The PDK used here is IHP SG13G2 with a modified .lib file: the timing, capacitance and power values were changed, while the .lef, .gds and wire RC files are unchanged. All results below are for the modified .lib, and differ from what the original PDK gives.

===== src/rtl/alu_arbiter_seq.sv =====
// ---------------------------------------------------------------------------
// alu_arbiter_seq
//
// Sequencer and two-port round-robin arbiter in front of the shared
// combinational ALU. One requester at a time is accepted, its opcode and
// operands are latched and held on the ALU inputs for a per-opcode settle
// window, the 64-bit ALU result is captured, and the result is handed back
// to the granted requester over a response handshake.
//
// Parameters:
//   ALU_WAIT  settle cycles for every opcode except multiply (>= 1)
//   MUL_WAIT  settle cycles for opcode 10, multiply (>= 1)
//
// Ports:
//   clock                     system clock, rising edge
//   clear                     asynchronous active-high reset
//   req0_valid / req1_valid   requester N has an operation pending
//   req0_ready / req1_ready   requester N is accepted this cycle (combinational)
//   req0_op    / req1_op      5-bit opcode
//   req0_a, req0_b / req1_a, req1_b   32-bit operands
//   rsp0_valid / rsp1_valid   result available for requester N
//   rsp0_ready / rsp1_ready   requester N takes the result
//   rsp_hi, rsp_lo            result bits 63:32 / 31:0 (shared)
//   alu_a, alu_b, alu_op      ALU input drives
//   alu_c                     ALU 64-bit result
//   busy                      sequencer is not idle
//   grant_id                  index of the current or most recent grant
// ---------------------------------------------------------------------------
module alu_arbiter_seq #(
  parameter int ALU_WAIT = 1,
  parameter int MUL_WAIT = 3
) (
  input  logic        clock,
  input  logic        clear,
  input  logic        req0_valid,
  output logic        req0_ready,
  input  logic [4:0]  req0_op,
  input  logic [31:0] req0_a,
  input  logic [31:0] req0_b,
  input  logic        req1_valid,
  output logic        req1_ready,
  input  logic [4:0]  req1_op,
  input  logic [31:0] req1_a,
  input  logic [31:0] req1_b,
  output logic        rsp0_valid,
  input  logic        rsp0_ready,
  output logic        rsp1_valid,
  input  logic        rsp1_ready,
  output logic [31:0] rsp_hi,
  output logic [31:0] rsp_lo,
  output logic [31:0] alu_a,
  output logic [31:0] alu_b,
  output logic [4:0]  alu_op,
  input  logic [63:0] alu_c,
  output logic        busy,
  output logic        grant_id
);

  localparam int MAX_WAIT = (MUL_WAIT > ALU_WAIT) ? MUL_WAIT : ALU_WAIT;
  localparam int CNT_W    = $clog2(MAX_WAIT + 1);

  localparam logic [CNT_W-1:0] ALU_CNT = CNT_W'(ALU_WAIT);
  localparam logic [CNT_W-1:0] MUL_CNT = CNT_W'(MUL_WAIT);
  localparam logic [CNT_W-1:0] CNT_ONE = CNT_W'(1);
  localparam logic [4:0]       OP_MUL  = 5'd10;

  typedef enum logic [1:0] {
    ST_IDLE = 2'd0,
    ST_EXEC = 2'd1,
    ST_RESP = 2'd2
  } state_t;

  // Settle window for an opcode; only multiply takes the long path.
  function automatic logic [CNT_W-1:0] wait_for_op(input logic [4:0] op);
    if (op == OP_MUL) begin
      return MUL_CNT;
    end else begin
      return ALU_CNT;
    end
  endfunction

  state_t            state_q, state_d;
  logic [CNT_W-1:0]  cnt_q, cnt_d;
  logic              last_q, last_d;
  logic              grant_q, grant_d;
  logic [4:0]        op_q, op_d;
  logic [31:0]       a_q, a_d;
  logic [31:0]       b_q, b_d;
  logic [63:0]       res_q, res_d;
  logic              rsp0_valid_q, rsp0_valid_d;
  logic              rsp1_valid_q, rsp1_valid_d;
  logic              busy_q, busy_d;

  logic              sel_valid_s;
  logic              sel_id_s;
  logic [4:0]        sel_op_s;
  logic [31:0]       sel_a_s;
  logic [31:0]       sel_b_s;
  logic              rsp_take_s;

  // Requester selection: a lone requester wins; on a tie the one that was
  // not served last wins.
  always_comb begin
    sel_valid_s = 1'b0;
    sel_id_s    = 1'b0;
    if (req0_valid && req1_valid) begin
      sel_valid_s = 1'b1;
      sel_id_s    = ~last_q;
    end else if (req0_valid) begin
      sel_valid_s = 1'b1;
      sel_id_s    = 1'b0;
    end else if (req1_valid) begin
      sel_valid_s = 1'b1;
      sel_id_s    = 1'b1;
    end else begin
      sel_valid_s = 1'b0;
      sel_id_s    = 1'b0;
    end
  end

  // Operand mux for the selected requester.
  always_comb begin
    sel_op_s = req0_op;
    sel_a_s  = req0_a;
    sel_b_s  = req0_b;
    if (sel_id_s) begin
      sel_op_s = req1_op;
      sel_a_s  = req1_a;
      sel_b_s  = req1_b;
    end else begin
      sel_op_s = req0_op;
      sel_a_s  = req0_a;
      sel_b_s  = req0_b;
    end
  end

  // Request ready is only offered while idle, and only to the selected port.
  always_comb begin
    req0_ready = 1'b0;
    req1_ready = 1'b0;
    if (state_q == ST_IDLE) begin
      req0_ready = sel_valid_s & ~sel_id_s;
      req1_ready = sel_valid_s &  sel_id_s;
    end else begin
      req0_ready = 1'b0;
      req1_ready = 1'b0;
    end
  end

  // Only the granted port's response ready matters.
  always_comb begin
    rsp_take_s = 1'b0;
    if (grant_q) begin
      rsp_take_s = rsp1_ready;
    end else begin
      rsp_take_s = rsp0_ready;
    end
  end

  // Next-state and datapath register updates.
  always_comb begin
    state_d = state_q;
    cnt_d   = cnt_q;
    last_d  = last_q;
    grant_d = grant_q;
    op_d    = op_q;
    a_d     = a_q;
    b_d     = b_q;
    res_d   = res_q;
    case (state_q)
      ST_IDLE: begin
        if (sel_valid_s) begin
          op_d    = sel_op_s;
          a_d     = sel_a_s;
          b_d     = sel_b_s;
          grant_d = sel_id_s;
          cnt_d   = wait_for_op(sel_op_s);
          state_d = ST_EXEC;
        end else begin
          state_d = ST_IDLE;
        end
      end
      ST_EXEC: begin
        cnt_d = cnt_q - CNT_ONE;
        if (cnt_q == CNT_ONE) begin
          res_d   = alu_c;
          state_d = ST_RESP;
        end else begin
          state_d = ST_EXEC;
        end
      end
      ST_RESP: begin
        if (rsp_take_s) begin
          last_d  = grant_q;
          state_d = ST_IDLE;
        end else begin
          state_d = ST_RESP;
        end
      end
      default: begin
        state_d = ST_IDLE;
      end
    endcase
  end

  // Status outputs are registered from the next-state values so they change
  // together with the state register.
  always_comb begin
    busy_d       = (state_d != ST_IDLE);
    rsp0_valid_d = 1'b0;
    rsp1_valid_d = 1'b0;
    if (state_d == ST_RESP) begin
      rsp0_valid_d = ~grant_d;
      rsp1_valid_d =  grant_d;
    end else begin
      rsp0_valid_d = 1'b0;
      rsp1_valid_d = 1'b0;
    end
  end

  // State and datapath registers; last resets to 1 so port 0 wins the first tie.
  always_ff @(posedge clock or posedge clear) begin
    if (clear) begin
      state_q      <= ST_IDLE;
      cnt_q        <= '0;
      last_q       <= 1'b1;
      grant_q      <= 1'b0;
      op_q         <= 5'd0;
      a_q          <= 32'd0;
      b_q          <= 32'd0;
      res_q        <= 64'd0;
      rsp0_valid_q <= 1'b0;
      rsp1_valid_q <= 1'b0;
      busy_q       <= 1'b0;
    end else begin
      state_q      <= state_d;
      cnt_q        <= cnt_d;
      last_q       <= last_d;
      grant_q      <= grant_d;
      op_q         <= op_d;
      a_q          <= a_d;
      b_q          <= b_d;
      res_q        <= res_d;
      rsp0_valid_q <= rsp0_valid_d;
      rsp1_valid_q <= rsp1_valid_d;
      busy_q       <= busy_d;
    end
  end

  // Operand registers hold after the operation, so the ALU inputs stay put in idle.
  assign alu_op     = op_q;
  assign alu_a      = a_q;
  assign alu_b      = b_q;
  assign rsp_hi     = res_q[63:32];
  assign rsp_lo     = res_q[31:0];
  assign rsp0_valid = rsp0_valid_q;
  assign rsp1_valid = rsp1_valid_q;
  assign busy       = busy_q;
  assign grant_id   = grant_q;

endmodule


===== config.mk =====
export PLATFORM = ihp-sg13g2
export DESIGN_NAME = alu_arbiter_seq
export DESIGN_NICKNAME = d
export VERILOG_FILES = /design/src/rtl/alu_arbiter_seq.sv
export SDC_FILE = /design/constraint.sdc
export NUM_CORES = 1
export LEC_CHECK = 0
export BUFFER_PORTS_ARGS = -buffer_cell sg13g2_buf_2
export CAP_MARGIN = 20
export CORE_MARGIN = 24
export CORE_UTILIZATION = 28
export CTS_CLUSTER_DIAMETER = 200
export DETAILED_ROUTE_END_ITERATION = 10
export LIB_FILES = /design/modified/sg13g2_stdcell_typ_1p20V_25C.lib
export PLACE_DENSITY = 0.6
export REMOVE_ABC_BUFFERS = 1
export SLEW_MARGIN = 0
export SYNTH_ARGS = -nofsm -noshare
export SYNTH_HDL_FRONTEND = slang
export SYNTH_SLANG_ARGS = --single-unit

===== constraint.sdc =====
create_clock -name clock -period 12.2 [get_ports clock]
set_clock_uncertainty 0.15 [all_clocks]
set_input_delay 3.66 -clock clock [delete_from_list [all_inputs] [get_ports clock]]
set_output_delay 3.66 -clock clock [all_outputs]
set_load 0.1 [all_outputs]

===== ihp-sg13g2_excerpts/config.mk =====
# Excerpt of ihp-sg13g2/config.mk
# A value set with ?= is a default, which the design's own settings replace.
export DONT_USE_CELLS += \
sg13g2_lgcp_1 \
sg13g2_sighold \
sg13g2_slgcp_1 \
sg13g2_dfrbp_2
export CORE_MARGIN ?= 17.5
export PLACE_DENSITY ?= 0.65
export MIN_ROUTING_LAYER    ?= Metal2
export MAX_ROUTING_LAYER    ?= Metal5

===== ihp-sg13g2_excerpts/tech.lef =====
# Excerpt of ihp-sg13g2/lef/sg13g2_tech.lef
LAYER Metal1
  TYPE ROUTING ;
  DIRECTION HORIZONTAL ;
  PITCH 0.42 ;
  WIDTH 0.16 ;
END Metal1
LAYER Metal2
  TYPE ROUTING ;
  DIRECTION VERTICAL ;
  PITCH 0.48 ;
  WIDTH 0.20 ;
END Metal2
LAYER Metal3
  TYPE ROUTING ;
  DIRECTION HORIZONTAL ;
  PITCH 0.42 ;
  WIDTH 0.20 ;
END Metal3
LAYER Metal4
  TYPE ROUTING ;
  DIRECTION VERTICAL ;
  PITCH 0.48 ;
  WIDTH 0.20 ;
END Metal4
LAYER Metal5
  TYPE ROUTING ;
  DIRECTION HORIZONTAL ;
  PITCH 0.42 ;
  WIDTH 0.20 ;
END Metal5
# Excerpt of ihp-sg13g2/lef/sg13g2_stdcell.lef
SITE CoreSite
  CLASS CORE ;
  SIZE 0.48 BY 3.78 ;
END CoreSite

===== ihp-sg13g2_excerpts/setRC.tcl =====
# Excerpt of ihp-sg13g2/setRC.tcl
# Resistance in kohm and capacitance in pF, per um of wire. Final timing uses extracted values instead.
set_layer_rc -layer Metal2 -resistance 2.53519E-03 -capacitance 1.69121E-04
set_layer_rc -layer Metal3 -resistance 1.54329E-03 -capacitance 1.82832E-04
set_layer_rc -layer Metal4 -resistance 6.31424E-04 -capacitance 1.66454E-04
set_layer_rc -layer Metal5 -resistance 6.84051E-04 -capacitance 8.57431E-05
set_wire_rc -signal -resistance 2.07259E-03 -capacitance 1.73072E-04
set_wire_rc -clock -resistance 2.48603E-03 -capacitance 1.44812E-04

===== ihp-sg13g2_excerpts/modified/cells.lib =====
/* modified .lib (not the original values) */
/* Excerpt of the modified library that the flow read. It holds, for a selection of cell families,
   the type with the most total area after synthesis of run 1. Some cells of the worst setup path
   after layout of run 1 are included. Delay tables are given for some arcs of that path, cut to the
   rows and columns near its slews and loads. Of an arc's conditions, only those that set its delay
   on the path are kept. Further tables are examples, with their first few index points only. Other
   cells, attributes and tables are omitted. */
/* /design/modified/sg13g2_stdcell_typ_1p20V_25C.lib (modified) */
library (sg13g2_stdcell_typ_1p20V_25C) {
  delay_model : table_lookup;
  capacitive_load_unit (1,pf);
  leakage_power_unit : "1pW";
  time_unit : "1ns";
  voltage_unit : "1V";
  input_threshold_pct_fall : 50;
  input_threshold_pct_rise : 50;
  nom_voltage : 1.2;
  output_threshold_pct_fall : 50;
  output_threshold_pct_rise : 50;
  slew_lower_threshold_pct_fall : 20;
  slew_lower_threshold_pct_rise : 20;
  slew_upper_threshold_pct_fall : 80;
  slew_upper_threshold_pct_rise : 80;
  power_lut_template (POWER_7x7ds1) {
    variable_1 : input_transition_time;
    variable_2 : total_output_net_capacitance;
  }
  lu_table_template (TIMING_DELAY_7x7ds1) {
    variable_1 : input_net_transition;
    variable_2 : total_output_net_capacitance;
  }
  power_lut_template (passive_POWER_7x1ds1) {
    variable_1 : input_transition_time;
  }
  cell (sg13g2_a21oi_2) {
    area : 14.5152;
    pin (Y) {
      direction : "output";
      function : "!((A1*A2)+B1)";
      max_capacitance : 0.6;
      timing () {
        related_pin : "B1";
        timing_sense : negative_unate;
        timing_type : combinational;
        when : "(A1 * !A2)";
        cell_rise (TIMING_DELAY_7x7ds1) {
          index_1 ("0.0186, 0.0966");
          index_2 ("0.001, 0.0468");
          values ( \
            "0.0671327, 0.295921", \
            "0.110311, 0.354765" \
          );
        }
      }
    }
    pin (A1) {
      direction : "input";
      capacitance : 0.00627808;
    }
    pin (A2) {
      direction : "input";
      capacitance : 0.0065667;
    }
    pin (B1) {
      direction : "input";
      capacitance : 0.00609132;
    }
  }
  cell (sg13g2_a22oi_1) {
    area : 10.8486;
    cell_leakage_power : 169.415;
    pin (Y) {
      direction : "output";
      function : "!((A1*A2)+(B1*B2))";
      max_capacitance : 0.3;
    }
    pin (A1) {
      direction : "input";
      capacitance : 0.0033519;
    }
    pin (A2) {
      direction : "input";
      capacitance : 0.00334335;
    }
    pin (B1) {
      direction : "input";
      capacitance : 0.0032809;
    }
    pin (B2) {
      direction : "input";
      capacitance : 0.00325662;
    }
  }
  cell (sg13g2_and2_1) {
    area : 9.072;
    cell_leakage_power : 188.526;
    pin (X) {
      direction : "output";
      function : "(A*B)";
      max_capacitance : 0.3;
      timing () {
        related_pin : "B";
        timing_sense : positive_unate;
        timing_type : combinational;
        cell_rise (TIMING_DELAY_7x7ds1) {
          index_1 ("0.0966, 0.174, 0.3294, 0.6408");
          index_2 ("0.001, 0.0234, 0.039");
          values ( \
            "0.15878, 0.267406, 0.335494", \
            "0.191662, 0.302156, 0.370333", \
            "0.239092, 0.353524, 0.421579", \
            "0.304036, 0.430538, 0.497865" \
          );
        }
      }
    }
    pin (A) {
      direction : "input";
      capacitance : 0.00282224;
    }
    pin (B) {
      direction : "input";
      capacitance : 0.00281509;
    }
  }
  cell (sg13g2_buf_1) {
    area : 7.2576;
    pin (X) {
      direction : "output";
      function : "A";
      max_capacitance : 0.3;
      timing () {
        related_pin : "A";
        timing_sense : positive_unate;
        timing_type : combinational;
        cell_rise (TIMING_DELAY_7x7ds1) {
          index_1 ("0.3294, 0.6408, 1.263");
          index_2 ("0.0234, 0.039");
          values ( \
            "0.269596, 0.327427", \
            "0.331181, 0.388516", \
            "0.419179, 0.47641" \
          );
        }
      }
    }
    pin (A) {
      direction : "input";
      capacitance : 0.00264817;
    }
  }
  cell (sg13g2_buf_2) {
    area : 9.072;
    pin (X) {
      direction : "output";
      function : "A";
      max_capacitance : 0.6;
      timing () {
        related_pin : "A";
        timing_sense : positive_unate;
        timing_type : combinational;
        cell_rise (TIMING_DELAY_7x7ds1) {
          index_1 ("0.0186, 0.0966");
          index_2 ("0.001, 0.0468, 0.078, 0.1296, 0.216");
          values ( \
            "0.0745708, 0.167849, 0.226056, 0.321751, 0.481879", \
            "0.124366, 0.219082, 0.277225, 0.372854, 0.532673" \
          );
        }
      }
    }
    pin (A) {
      direction : "input";
      capacitance : 0.00306453;
    }
  }
  cell (sg13g2_buf_8) {
    area : 23.5872;
    cell_leakage_power : 1136.01;
    pin (X) {
      direction : "output";
      function : "A";
      max_capacitance : 2.4;
      internal_power () {
        related_pin : "A";
        rise_power (POWER_7x7ds1) {
          index_1 ("0.0186, 0.0966");
          index_2 ("0.001, 0.1872");
          values ( \
            "0.0453944, 0.0505861", \
            "0.0445002, 0.0480926" \
          );
        }
      }
    }
    pin (A) {
      direction : "input";
      capacitance : 0.010022;
    }
  }
  cell (sg13g2_dfrbpq_1) {
    area : 48.9888;
    cell_leakage_power : 643.25;
    pin (Q) {
      direction : "output";
      function : "IQ";
      max_capacitance : 0.3;
      timing () {
        related_pin : "CLK";
        timing_sense : non_unate;
        timing_type : rising_edge;
        cell_rise (TIMING_DELAY_7x7ds1) {
          index_1 ("0.0186, 0.0966");
          index_2 ("0.001, 0.0234");
          values ( \
            "0.257915, 0.365567", \
            "0.319907, 0.428508" \
          );
        }
      }
    }
    pin (CLK) {
      direction : "input";
      capacitance : 0.00296356;
      internal_power () {
        rise_power (passive_POWER_7x1ds1) {
          index_1 ("0.0186, 0.0966, 0.174");
          values ( \
            "0.0128143, 0.0123662, 0.0123968" \
          );
        }
      }
    }
    pin (D) {
      direction : "input";
      capacitance : 0.00151899;
    }
    pin (RESET_B) {
      direction : "input";
      capacitance : 0.00544273;
    }
    ff (IQ,IQN) {
      clear : "RESET_B'";
      clocked_on : "CLK";
      next_state : "D";
    }
  }
  cell (sg13g2_inv_1) {
    area : 5.4432;
    cell_leakage_power : 90.0946;
    pin (Y) {
      direction : "output";
      function : "!(A)";
      max_capacitance : 0.3;
      timing () {
        related_pin : "A";
        timing_sense : negative_unate;
        timing_type : combinational;
        cell_fall (TIMING_DELAY_7x7ds1) {
          index_1 ("0.0186, 0.0966, 0.174");
          index_2 ("0.001, 0.0234, 0.039");
          values ( \
            "0.028235, 0.10245, 0.151383", \
            "0.0563516, 0.167347, 0.220784", \
            "0.0715777, 0.215691, 0.278564" \
          );
        }
      }
    }
    pin (A) {
      direction : "input";
      capacitance : 0.00266673;
    }
  }
  cell (sg13g2_mux2_1) {
    area : 18.144;
    cell_leakage_power : 504.995;
    pin (X) {
      direction : "output";
      function : "(!S*A0)+(S*A1)";
      max_capacitance : 0.3;
      timing () {
        related_pin : "A0";
        timing_sense : positive_unate;
        timing_type : combinational;
        cell_rise (TIMING_DELAY_7x7ds1) {
          index_1 ("0.0186, 0.0966, 0.174");
          index_2 ("0.001, 0.0234, 0.039");
          values ( \
            "0.0785401, 0.148746, 0.192875", \
            "0.113845, 0.184382, 0.228606", \
            "0.13787, 0.209294, 0.253661" \
          );
        }
      }
      internal_power () {
        related_pin : "S";
        rise_power (POWER_7x7ds1) {
          index_1 ("0.0186, 0.0966");
          index_2 ("0.001, 0.0234, 0.039");
          values ( \
            "0.0108014, 0.0112543, 0.011287", \
            "0.0106927, 0.0111226, 0.0111921" \
          );
        }
      }
    }
    pin (A0) {
      direction : "input";
      capacitance : 0.00239127;
    }
    pin (A1) {
      direction : "input";
      capacitance : 0.00248076;
    }
    pin (S) {
      direction : "input";
      capacitance : 0.00434327;
    }
  }
  cell (sg13g2_nand2_1) {
    area : 7.2576;
    cell_leakage_power : 216.926;
    pin (Y) {
      direction : "output";
      function : "!(A*B)";
      max_capacitance : 0.3;
      timing () {
        related_pin : "A";
        timing_sense : negative_unate;
        timing_type : combinational;
        cell_rise (TIMING_DELAY_7x7ds1) {
          index_1 ("0.0186, 0.0966, 0.174");
          index_2 ("0.001, 0.0234, 0.039");
          values ( \
            "0.040438, 0.154611, 0.231571", \
            "0.077796, 0.230533, 0.310238", \
            "0.0964392, 0.290688, 0.379913" \
          );
        }
      }
    }
    pin (A) {
      direction : "input";
      capacitance : 0.0024819;
    }
    pin (B) {
      direction : "input";
      capacitance : 0.00256118;
    }
  }
  cell (sg13g2_nor2b_1) {
    area : 9.072;
    cell_leakage_power : 308.711;
    pin (Y) {
      direction : "output";
      function : "!(A+!B_N)";
      max_capacitance : 0.3;
      timing () {
        related_pin : "A";
        timing_sense : negative_unate;
        timing_type : combinational;
        cell_rise (TIMING_DELAY_7x7ds1) {
          index_1 ("0.0186, 0.0966, 0.174");
          index_2 ("0.001, 0.0234, 0.039");
          values ( \
            "0.0339091, 0.161364, 0.247926", \
            "0.0559239, 0.195226, 0.281897", \
            "0.0677916, 0.22733, 0.315369" \
          );
        }
      }
    }
    pin (A) {
      direction : "input";
      capacitance : 0.00251419;
    }
    pin (B_N) {
      direction : "input";
      capacitance : 0.0019487;
    }
  }
  cell (sg13g2_o21ai_1) {
    area : 9.072;
    cell_leakage_power : 330.53;
    pin (Y) {
      direction : "output";
      function : "!((A1+A2)*B1)";
      max_capacitance : 0.3;
      timing () {
        related_pin : "A1";
        timing_sense : negative_unate;
        timing_type : combinational;
        cell_rise (TIMING_DELAY_7x7ds1) {
          index_1 ("0.0186, 0.0966, 0.174");
          index_2 ("0.001, 0.0234");
          values ( \
            "0.0955833, 0.319787", \
            "0.136348, 0.366126", \
            "0.162854, 0.405784" \
          );
        }
      }
    }
    pin (A1) {
      direction : "input";
      capacitance : 0.003911;
    }
    pin (A2) {
      direction : "input";
      capacitance : 0.0038751;
    }
    pin (B1) {
      direction : "input";
      capacitance : 0.00372317;
    }
  }
  cell (sg13g2_or2_1) {
    area : 9.072;
    cell_leakage_power : 203.364;
    pin (X) {
      direction : "output";
      function : "(A+B)";
      max_capacitance : 0.3;
      timing () {
        related_pin : "A";
        timing_sense : positive_unate;
        timing_type : combinational;
        cell_rise (TIMING_DELAY_7x7ds1) {
          index_1 ("0.0186, 0.0966");
          index_2 ("0.001, 0.0234, 0.039");
          values ( \
            "0.0721494, 0.156596, 0.212191", \
            "0.119719, 0.204836, 0.260498" \
          );
        }
      }
    }
    pin (A) {
      direction : "input";
      capacitance : 0.00207375;
    }
    pin (B) {
      direction : "input";
      capacitance : 0.00192958;
    }
  }
}

# results with the modified .lib
Cells and area after synthesis of run 1, for the excerpt's cell types
Instances and area
  dfrbpq_1: number 142, area 6956.4 um^2
  mux2_1: number 202, area 3665.1 um^2
  buf_8: number 9, area 212.3 um^2
  buf_2: number 7, area 63.5 um^2
  nor2b_1: number 5, area 45.4 um^2
  inv_1: number 8, area 43.5 um^2
  o21ai_1: number 4, area 36.3 um^2
  a22oi_1: number 3, area 32.5 um^2
  nand2_1: number 4, area 29.0 um^2
  a21oi_2: number 1, area 14.5 um^2
  and2_1: number 1, area 9.1 um^2
  or2_1: number 1, area 9.1 um^2
  types not in the excerpt (12): number 24, area 266.7 um^2
  total: number 411, area 11383.4 um^2

Worst setup path after layout of run 1, arc by arc
Extracted parasitics: loads include the wires, and delays are computed at the effective capacitance, not at the whole load.
Launch
  path kind: input-to-output
  input arrival: 3.6600 ns
Arcs
  buf_2: pins A->X, edges rise->rise, input wire delay 0.0001 ns, slew at the input 0.0002 ns, load 0.0085 pF, arc delay 0.0780 ns
  inv_1: pins A->Y, edges rise->fall, input wire delay 0.0001 ns, slew at the input 0.0370 ns, load 0.0069 pF, arc delay 0.0568 ns
  a21oi_2: pins B1->Y, edges fall->rise, input wire delay 0.0001 ns, slew at the input 0.0427 ns, load 0.0452 pF, arc delay 0.3055 ns
  buf_1: pins A->X, edges rise->rise, input wire delay 0.0003 ns, slew at the input 0.3467 ns, load 0.0340 pF, arc delay 0.3120 ns
  and2_1: pins B->X, edges rise->rise, input wire delay 0.0003 ns, slew at the input 0.1935 ns, load 0.0038 pF, arc delay 0.2114 ns
  buf_2: pins A->X, edges rise->rise, input wire delay 0.0000 ns, slew at the input 0.0516 ns, load 0.1045 pF, arc delay 0.2958 ns
At the end point
  arrival: 4.9219 ns
  data required time: 8.3900 ns
  path slack: 3.4681 ns

# results with the modified .lib
==> results of run 1 <==
==> metrics by stage <==
stage,setup WS (ns),std cells,util
2_1_floorplan,2.10,388,-
3_3_place_gp,3.50,789,0.367
3_5_place_dp,3.48,789,0.367
4_1_cts,3.47,852,0.408
5_1_grt,3.38,852,0.408
6_report,3.47,852,0.408
==> sequential cells by signal, summed over array words and instances (netlist names) <==
register / count
state_q: 2
last_q: 1
alu_a: 32
res_q: 64
rsp1_valid: 1
busy: 1
alu_b: 32
alu_op: 5
cnt_q: 2
grant_id: 1
rsp0_valid: 1
==> layer usage <==
layer	track usage	vias to the layer above	share of wire
Metal1	-	2464	-
Metal4	0	0	0.0021
Metal3	0.123	14	0.52
Metal5	0	-	0
Metal2	0.139	2193	0.48
==> critical path, stage by stage <==
cell,delay [ns]
buf_2,0.08
inv_1,0.06
a21oi_2,0.31
buf_1,0.31
and2_1,0.21
buf_2,0.30
==> final cells by class <==
class / count / share of cell area
multi-input combinational: 237 / 0.247
clock buffer: 63 / 0.101
timing repair buffer: 401 / 0.219
inverter: 9 / 0.00314
sequential: 142 / 0.430
==> Yosys cell counts (2+ instances only) <==
master    number  area share
mux2_1       202        0.32
dfrbpq_1     142        0.61
buf_8          9       0.019
inv_1          8      0.0038
buf_2          7      0.0056
buf_4          7      0.0089
nor2b_1        5      0.0040
nand2_1        4      0.0026
o21ai_1        4      0.0032
a22oi_1        3      0.0029
nand2b_1       3      0.0024
nor2_1         3      0.0019
a21oi_1        2      0.0016
nor3_1         2      0.0016
==> worst max-delay path by stage <==
| stage | from | cells past startpoint | slack, ns | endpoint |
|---|---|---|---|---|
| 2_1_floorplan | req1_valid | 3 | 2.10 | req1_ready |
| 3_3_place_gp | req1_valid | 6 | 3.50 | req1_ready |
| 3_5_place_dp | req1_valid | 6 | 3.48 | req1_ready |
| 4_1_cts | req1_valid | 6 | 3.47 | req1_ready |
| 5_1_grt | req1_valid | 6 | 3.38 | req1_ready |
| 6_report | req1_valid | 6 | 3.47 | req1_ready |
==> power groups by stage <==
stage | combinational [W] | sequential [W] | clock [W]
6_report | 0.00140 | 0.00118 | 0.000693
2_1_floorplan | 0.000427 | 0.00195 | 0
3_5_place_dp | 0.00141 | 0.00119 | 0
5_1_grt | 0.00145 | 0.00120 | 0.000724
3_3_place_gp | 0.00141 | 0.00119 | 0
4_1_cts | 0.00141 | 0.00119 | 0.000701
==> cells by family (layout without fill, tap and decap cells) <==
group / Yosys count / in the layout / synth area share
simple gates: 23 / 23 / 0.0180
compound gates: 12 / 12 / 0.0113
flops: 142 / 142 / 0.611
mux: 202 / 202 / 0.322
buf+inv: 32 / 473 / 0.0376
==> results_dict.tcl, run 1 <==
set metrics [dict create \
    maxCapViolCount 0 \
    p_sw_w 0.00124 \
    critPathRequiredTime_ns 8.39 \
    synth_area_mm2 0.0114 \
    p_int_w 0.00203 \
    tritoncts "built" \
    yosys_warnings 1 \
    cts_buffer_depth 3 \
    power.leakage_nw 2770 \
    finalNetCount 1048 \
    clockRootBuffer "buf_8" \
    fin_crit_ns 8.73 \
    gp_congestion 0.630 \
    metal4_length_um 66 \
    slew_violations 0 \
    pin_count 347 \
    antenna_found_initial 0 \
    layout-drive-gt1-share 0.484 \
    max_freq_mhz 115 \
    grt_first_pass_wirelength_mm 44.2 \
    drv_fanout 1 \
    setup_tns_ns 0 \
    areaGrowthSynthToFinish_pct 42.1 \
    grt_use_total 0.0653 \
    slew_headroom 0.846 \
    reg2reg_slack_ns 9.15 \
    avgViaCountPerCell 5.48 \
    power_density_mw_per_mm2 203 \
    fin_crit_sh 0.716 \
    numCtsBuffers 49 \
    status "finished with violations" \
    worst_slew_pin_slew_ns 0.387 \
    hp-start "res_q[36]" \
    holdPathStages 1 \
    swShare 0.379 \
    fillCellCount 2379 \
    worstHoldEndpoint "res_q[36]" \
    hold_path.class "reg -> reg" \
    metal2Wirelength_mm 15.1 \
    rr_endpoint "alu_b[25]" \
    worstReg2RegStart "state_q[0]" \
    mostFrequentLayoutCells "buf_2 (360), mux2_1 (202), dfrbpq_1 (142), buf_1 (55), buf_8 (33)" \
    setup_viol 0 \
    hold_buffers 0 \
    startpoint_type "primary input" \
    end_kind "primary output" \
    seq_area_mm2 0.00696 \
    taps 0 \
    final_design_area_no_fill_mm2 0.0162 \
    vias 4671 \
    multiInputGateArea_mm2 0.00400 \
    seq_area_frac_synth 0.611 \
    synth_cell_types 24 \
    drt_iter0_drc 172 \
    path_clk_slew_ns 0.03 \
    power_w 0.00328 \
    p_seq_frac 0.361 \
    wl_per_cell_um 37.2 \
    rsz0062_at_grt "false" \
    synth.avg_cell_area_um2 27.7 \
    cts_sinks 142 \
    clk_latency_ns 0.54 \
    dp_hpwl_mm 26.8 \
    wl_metal3_mm 16.5 \
    diodes 0 \
    finalHoldViolations 0 \
    crit_fanout 8 \
    synth_ff_type "dfrbpq_1" \
    netlist_instances 411 \
    placed_area_mm2 0.0145 \
    final_common_cell "buf_2" \
    routed_wl_mm 31.7 \
    grt_overflow 0 \
    route.detailed.drc 0 \
    grt_pass1_vias 5510 \
    cts_setup_buffers 0 \
    floorplan.rows 52 \
    portBuffers 346 \
    drt_first_pass_iters 4 \
    grt_max_degree 17 \
    synth-seq-cells 142 \
    pwr-share-comb 0.428 \
    failed_checks "fanout limit" \
    die_x_um 250 \
    die_area_mm2 0.0623 \
    ant_nets 0 \
    critical_path_class "in -> out" \
    postCtsResizedCells 0 \
    ir_worst_vdd_uv 2250 \
    start_util 0.287 \
    core_mm2 0.0396 \
    cts_max_level 5 \
    rr_worst_depth 8 \
    p_clk_frac 0.211 \
    critPathArrivalTime_ns 4.92 \
    die_h_um 250 \
    whs_ns 0.313 \
]
Note: power is estimated with default switching activity, not from simulation.
==> run 2, diff against run 1 <==
Settings changed: ABC_AREA from default to 1, PLACE_DENSITY 0.6 to 0.58.
Clock period 12.2 ns to 8.58 ns, I/O delays scaled along.
# results with the modified .lib
==> run 2 against run 1 <==
Net effect:
- the run still ends with fanout limit unresolved
- clock power is 43% higher
- register-to-register slack worse by 4.0 ns
- die area up 13%
- utilization fell by 2.5 points
- final area up 8.5%
- critical endpoint unchanged
==> results_dict.tcl, run 2 <==
set metrics [dict create \
    status "finished with violations" \
    failed_checks "fanout limit" \
    netlist_top_cells_count "dfrbpq_1 (142), nor2_2 (77), nor2_1 (75), mux2_1 (67), a21oi_2 (58)" \
    finalNetCount 1280 \
    drt_first_pass_iters 4 \
    die_h_um 265 \
    cts_max_level 5 \
    post-synth-top-count-cell "dfrbpq_1" \
    pin_count 347 \
    path_clk_slew_ns 0.03 \
    netlist_instances 637 \
    crit_fanout 8 \
    grt_overflow 0 \
    rsz0062_at_grt "false" \
    antenna_found_initial 0 \
    portBuffers 346 \
    slew_violations 0 \
    cts_sinks 142 \
    vias 5644 \
    tritoncts "built" \
    seq_area_frac_synth 0.528 \
    synth_top_area_frac 0.528 \
    slew_headroom 0.855 \
    synth_area_mm2 0.0132 \
    setup_tns_ns 0 \
    synth_top_area_cell "dfrbpq_1" \
    start_util 0.287 \
    critPathArrivalTime_ns 3.67 \
    worst_slew_pin_slew_ns 0.364 \
    grt_first_pass_wirelength_mm 49.1 \
    mostFrequentLayoutCells "buf_2 (360), dfrbpq_1 (142), nor2_2 (77), nor2_1 (75), buf_1 (75)" \
    floorplan.rows 56 \
    grt_pass1_vias 6609 \
    synth.avg_cell_area_um2 20.7 \
    cts_buffer_depth 3 \
    power_density_mw_per_mm2 274 \
    route.detailed.drc 0 \
    max_freq_mhz 156 \
    metal4_length_um 101 \
    fin_crit_ns 6.40 \
    dp_hpwl_mm 29.2 \
    core_mm2 0.0458 \
    top_register "res_q" \
    largest_reg_flops 64 \
    postCtsResizedCells 0 \
    grt_use_total 0.0633 \
    setup_viol 0 \
    end_kind "primary output" \
    critPathRequiredTime_ns 5.86 \
    synth_cell_types 18 \
    worst_slack_ns 2.18 \
    hold_path.class "reg -> reg" \
    synth-seq-cells 142 \
    startpoint_type "primary input" \
    maxCapViolCount 0 \
    synth_area_leaders "dfrbpq_1 (53%), mux2_1 (9.2%), a21oi_2 (6.4%)" \
    diodes 0 \
    clk_latency_ns 0.54 \
    taps 0 \
    ant_nets 0 \
    areaGrowthSynthToFinish_pct 33.3 \
    final_common_cell "buf_2" \
    drt_iter0_drc 149 \
    yosys_warnings 1 \
    ir_worst_vdd_uv 4290 \
    layout-drive-gt1-share 0.602 \
    power.leakage_nw 3270 \
    wl_metal3_mm 18.9 \
    wl_per_cell_um 32.0 \
    cts_setup_buffers 0 \
    die_x_um 265 \
    fillCellCount 2932 \
    gp_congestion 0.602 \
    fin_crit_sh 0.746 \
    routed_wl_mm 34.6 \
    numCtsBuffers 49 \
    grt_max_degree 17 \
    synth_ff_type "dfrbpq_1" \
    placed_area_mm2 0.0159 \
    pre_cts_ws_ns 2.12 \
    die_area_mm2 0.0702 \
    final_design_area_no_fill_mm2 0.0176 \
    clockRootBuffer "buf_8" \
    drv_fanout 1 \
    finalHoldViolations 0 \
    avgViaCountPerCell 5.21 \
    metal2Wirelength_mm 15.6 \
    critical_path_class "in -> out" \
    hold_buffers 0 \
]
[run 2: cell types whose count changed after synthesis, sizes merged, moves of 3 or more]
cell    before  now
a21oi        3   72
a22oi        3    0
buf         23   37
inv          9   81
mux2       202   67
nand2b       3    0
nor2         4  152
nor2b        5   10
nor3         2   74
o21ai        4    0
[run 2: path summary, 6_finish.rpt]
| check | from | endpoint | slack (ns) | depth (start not counted) |
|---|---|---|---|---|
| max | req0_valid | req1_ready | 2.18 | 8 |
| min | res_q[21] | res_q[21] | 0.31 | 1 |
| max reg2reg | state_q[1] | alu_a[21] | 5.19 | 13 |
| min reg2reg | res_q[21] | res_q[21] | 0.31 | 1 |
| max in group asynchronous | clear | alu_a[2] | 4.07 | 7 |
| min in group asynchronous | clear | res_q[20] | 2.33 | 2 |
[run 2: cell type report]
| type | count | area [um^2] | share of cell area |
|---|---|---|---|
| sequential | 142 | 6960 | 0.396 |
| multi-input combinational | 377 | 4720 | 0.269 |
| timing repair buffer | 421 | 3680 | 0.210 |
| clock buffer | 63 | 1630 | 0.0929 |
| inverter | 81 | 564 | 0.0321 |
[run 2: power by group]
group	switching, W	internal, W
Sequential	0.000128	0.00157
Combinational	0.00152	0.000597
Clock	0.000263	0.000723
[run 2: cells by family after synthesis]
kind of cell | count (synthesis) | share of synthesized area
AND/OR/NAND/NOR | 238 | 0.193
multiplexers | 67 | 0.0923
flip-flops | 142 | 0.528
buffers and inverters | 118 | 0.114
AO/OA/AOI/OAI | 72 | 0.0735
[run 2: per-layer routing]
metal   vias to the layer above  share of wire  track usage
Metal2                     2572           0.45        0.127
Metal5                        -              0            0
Metal4                        0         0.0029            0
Metal3                       20           0.55        0.125
Metal1                     3052              -            -
[run 2: through the flow]
step / power (W) / util / hold slack [ns] / cells
floorplan: 0.00336 / - / 0.300 / 600
global placement: 0.00383 / 0.348 / 0.301 / 1021
detailed placement: 0.00384 / 0.348 / 0.301 / 1021
CTS: 0.00484 / 0.383 / 0.319 / 1084
global route: 0.00498 / 0.383 / 0.329 / 1084
finish: 0.00480 / 0.383 / 0.314 / 1084
[run 2: worst max-delay path, cell delays in order]
cell and delay [ns]:
buf_2 0.09, inv_2 0.04, nor2_2 0.05, nor2_2 0.07
buf_1 0.34, inv_8 0.12, nor2b_2 0.08, buf_2 0.30
==> run 3, diff against run 2 <==
Settings changed: ABC_AREA 1 to 0, PLACE_DENSITY 0.58 to 0.6.
Clock period 8.58 ns to 6.7 ns, I/O delays scaled along.
# results with the modified .lib
==> run 3 against run 2 <==
Net effect:
- the run still ends with fanout limit unresolved
- clock power is 27% higher
- final area shrank 7.9%
- die area decreased by 11%
- critical path type unchanged
- setup slack worse by 0.84 ns
- utilization is 2.5 points higher
- register-to-register slack worse by 1.3 ns
==> results_dict.tcl, run 3 (synthesis gave the netlist of run 1 again) <==
set metrics [dict create \
    numCtsBuffers 49 \
    multiInputGateArea_mm2 0.00400 \
    holdPathStages 1 \
    final_common_cell "buf_2" \
    taps 0 \
    top_register "res_q" \
    finalNetCount 1047 \
    crit_fanout 8 \
    portBuffers 346 \
    critPathRequiredTime_ns 4.54 \
    maxCapViolCount 0 \
    drv_fanout 1 \
    ant_nets 0 \
    rsz0062_at_grt "false" \
    seq_area_mm2 0.00696 \
    fin_crit_ns 5.36 \
    die_x_um 250 \
    path_buf_inv 4 \
    route.detailed.drc 0 \
    drt_iter0_drc 168 \
    avgViaCountPerCell 5.44 \
    fin_crit_sh 0.800 \
    die_h_um 250 \
    final_design_area_no_fill_mm2 0.0162 \
    cts_buffer_depth 3 \
    hold_buffers 0 \
    status "finished with violations" \
    layout-drive-gt1-share 0.484 \
    cts_sinks 142 \
    core_mm2 0.0396 \
    grt_first_pass_wirelength_mm 43.7 \
    drt_first_pass_iters 4 \
    mostFrequentLayoutCells "buf_2 (360), mux2_1 (202), dfrbpq_1 (142), buf_1 (54), buf_8 (33)" \
    worst_slack_ns 1.34 \
    grt_pass1_vias 5496 \
    placed_area_mm2 0.0145 \
    clk_latency_ns 0.54 \
    grt_max_degree 17 \
    critical-path-slowest-cell "buf_1" \
    grt_use_total 0.0648 \
    worst_slew_pin_slew_ns 0.385 \
    cts_setup_buffers 0 \
    pre_cts_ws_ns 1.34 \
    floorplan.rows 52 \
    postCtsResizedCells 0 \
    startpoint_type "primary input" \
    routed_wl_mm 31.5 \
    fillCellCount 2351 \
    die_area_mm2 0.0623 \
    pin_count 347 \
    setup_viol 0 \
    areaGrowthSynthToFinish_pct 42.0 \
    wl_per_cell_um 37.1 \
    rr_worst_depth 8 \
    power_density_mw_per_mm2 369 \
    path_clk_slew_ns 0.03 \
    cp.depth 6 \
    vias 4626 \
    cp_cell_sequence "buf_2 -> inv_1 -> a21oi_2 -> buf_1 -> and2_1 -> buf_2" \
    failed_checks "fanout limit" \
    critPathArrivalTime_ns 3.20 \
    grt_overflow 0 \
    antenna_found_initial 0 \
    clockRootBuffer "buf_8" \
    start_util 0.287 \
    dp_hpwl_mm 26.6 \
    largest_reg_flops 64 \
    slew_headroom 0.847 \
    power.leakage_nw 2780 \
    tritoncts "built" \
    max_stage_delay_ns 0.32 \
    ir_worst_vdd_uv 4320 \
    slew_violations 0 \
    setup_tns_ns 0 \
    gp_congestion 0.627 \
    cpMostUsedCell "buf_2" \
    critical_path_class "in -> out" \
    cts_max_level 5 \
    crit_family "buffers and inverters" \
    max_freq_mhz 187 \
    final_util 0.408 \
    diodes 0 \
    hold_path.class "reg -> reg" \
    end_kind "primary output" \
    finalHoldViolations 0 \
]
==> run 3: cell count changes in the layout (fill, tap and decap cells not counted), sizes merged, moves of 2 or more <==
cell | previous run | this run
mux2 | 67 | 202
nand2b | 0 | 3
nor3 | 74 | 2
nand2 | 2 | 4
o21ai | 0 | 4
nor2 | 152 | 4
nor2b | 10 | 5
a21oi | 72 | 3
inv | 81 | 9
a22oi | 0 | 3
buf | 484 | 463
==> run 3: worst register-to-register path, delay by kind of cell (launching register included) <==
family,cells,stage delay [ns]
buffers and inverters,5,1.58
multiplexers,1,0.21
flip-flops,1,0.38
AND/OR/NAND/NOR,2,0.35
==> run 3: metrics by stage <==
stage          instances  hold slack, ns  total power (W)
6_report             851           0.312          0.00596
5_1_grt              851           0.331          0.00614
4_1_cts              851           0.319          0.00600
3_5_place_dp         788           0.300          0.00473
3_3_place_gp         788           0.300          0.00473
2_1_floorplan        388           0.340          0.00433
==> run 3: worst paths after layout <==
kind | slack [ns] | start | to
worst max-delay path | 1.34 | req1_valid | req1_ready
worst min-delay path | 0.31 | alu_a[18] | alu_a[18]
worst max register to register | 3.85 | state_q[1] | res_q[35]
worst min register to register | 0.31 | alu_a[18] | alu_a[18]
max in group asynchronous | 3.04 | clear | alu_a[13]
min in group asynchronous | 2.30 | clear | alu_a[28]
==> run 3: routing by layer <==
metal,up-vias,GRT usage,wire length [um]
Metal1,2454,-,-
Metal2,2154,0.138,15100
Metal3,18,0.122,16400
Metal4,0,0,83
Metal5,-,0,0
==> run 3: power by group <==
part / total [W] / switching (W) / internal, W
combinational: 0.00255 / 0.00179 / 0.000764
sequential: 0.00215 / 0.000136 / 0.00201
clock: 0.00126 / 0.000332 / 0.000926
total: 0.00596 / 0.00226 / 0.00370
==> run 3: cell type report <==
| cell class | count | area share |
|---|---|---|
| Sequential cell | 142 | 0.430 |
| Multi-Input combinational cell | 237 | 0.247 |
| Timing Repair Buffer | 400 | 0.218 |
| Clock buffer | 63 | 0.101 |
| Inverter | 9 | 0.00314 |
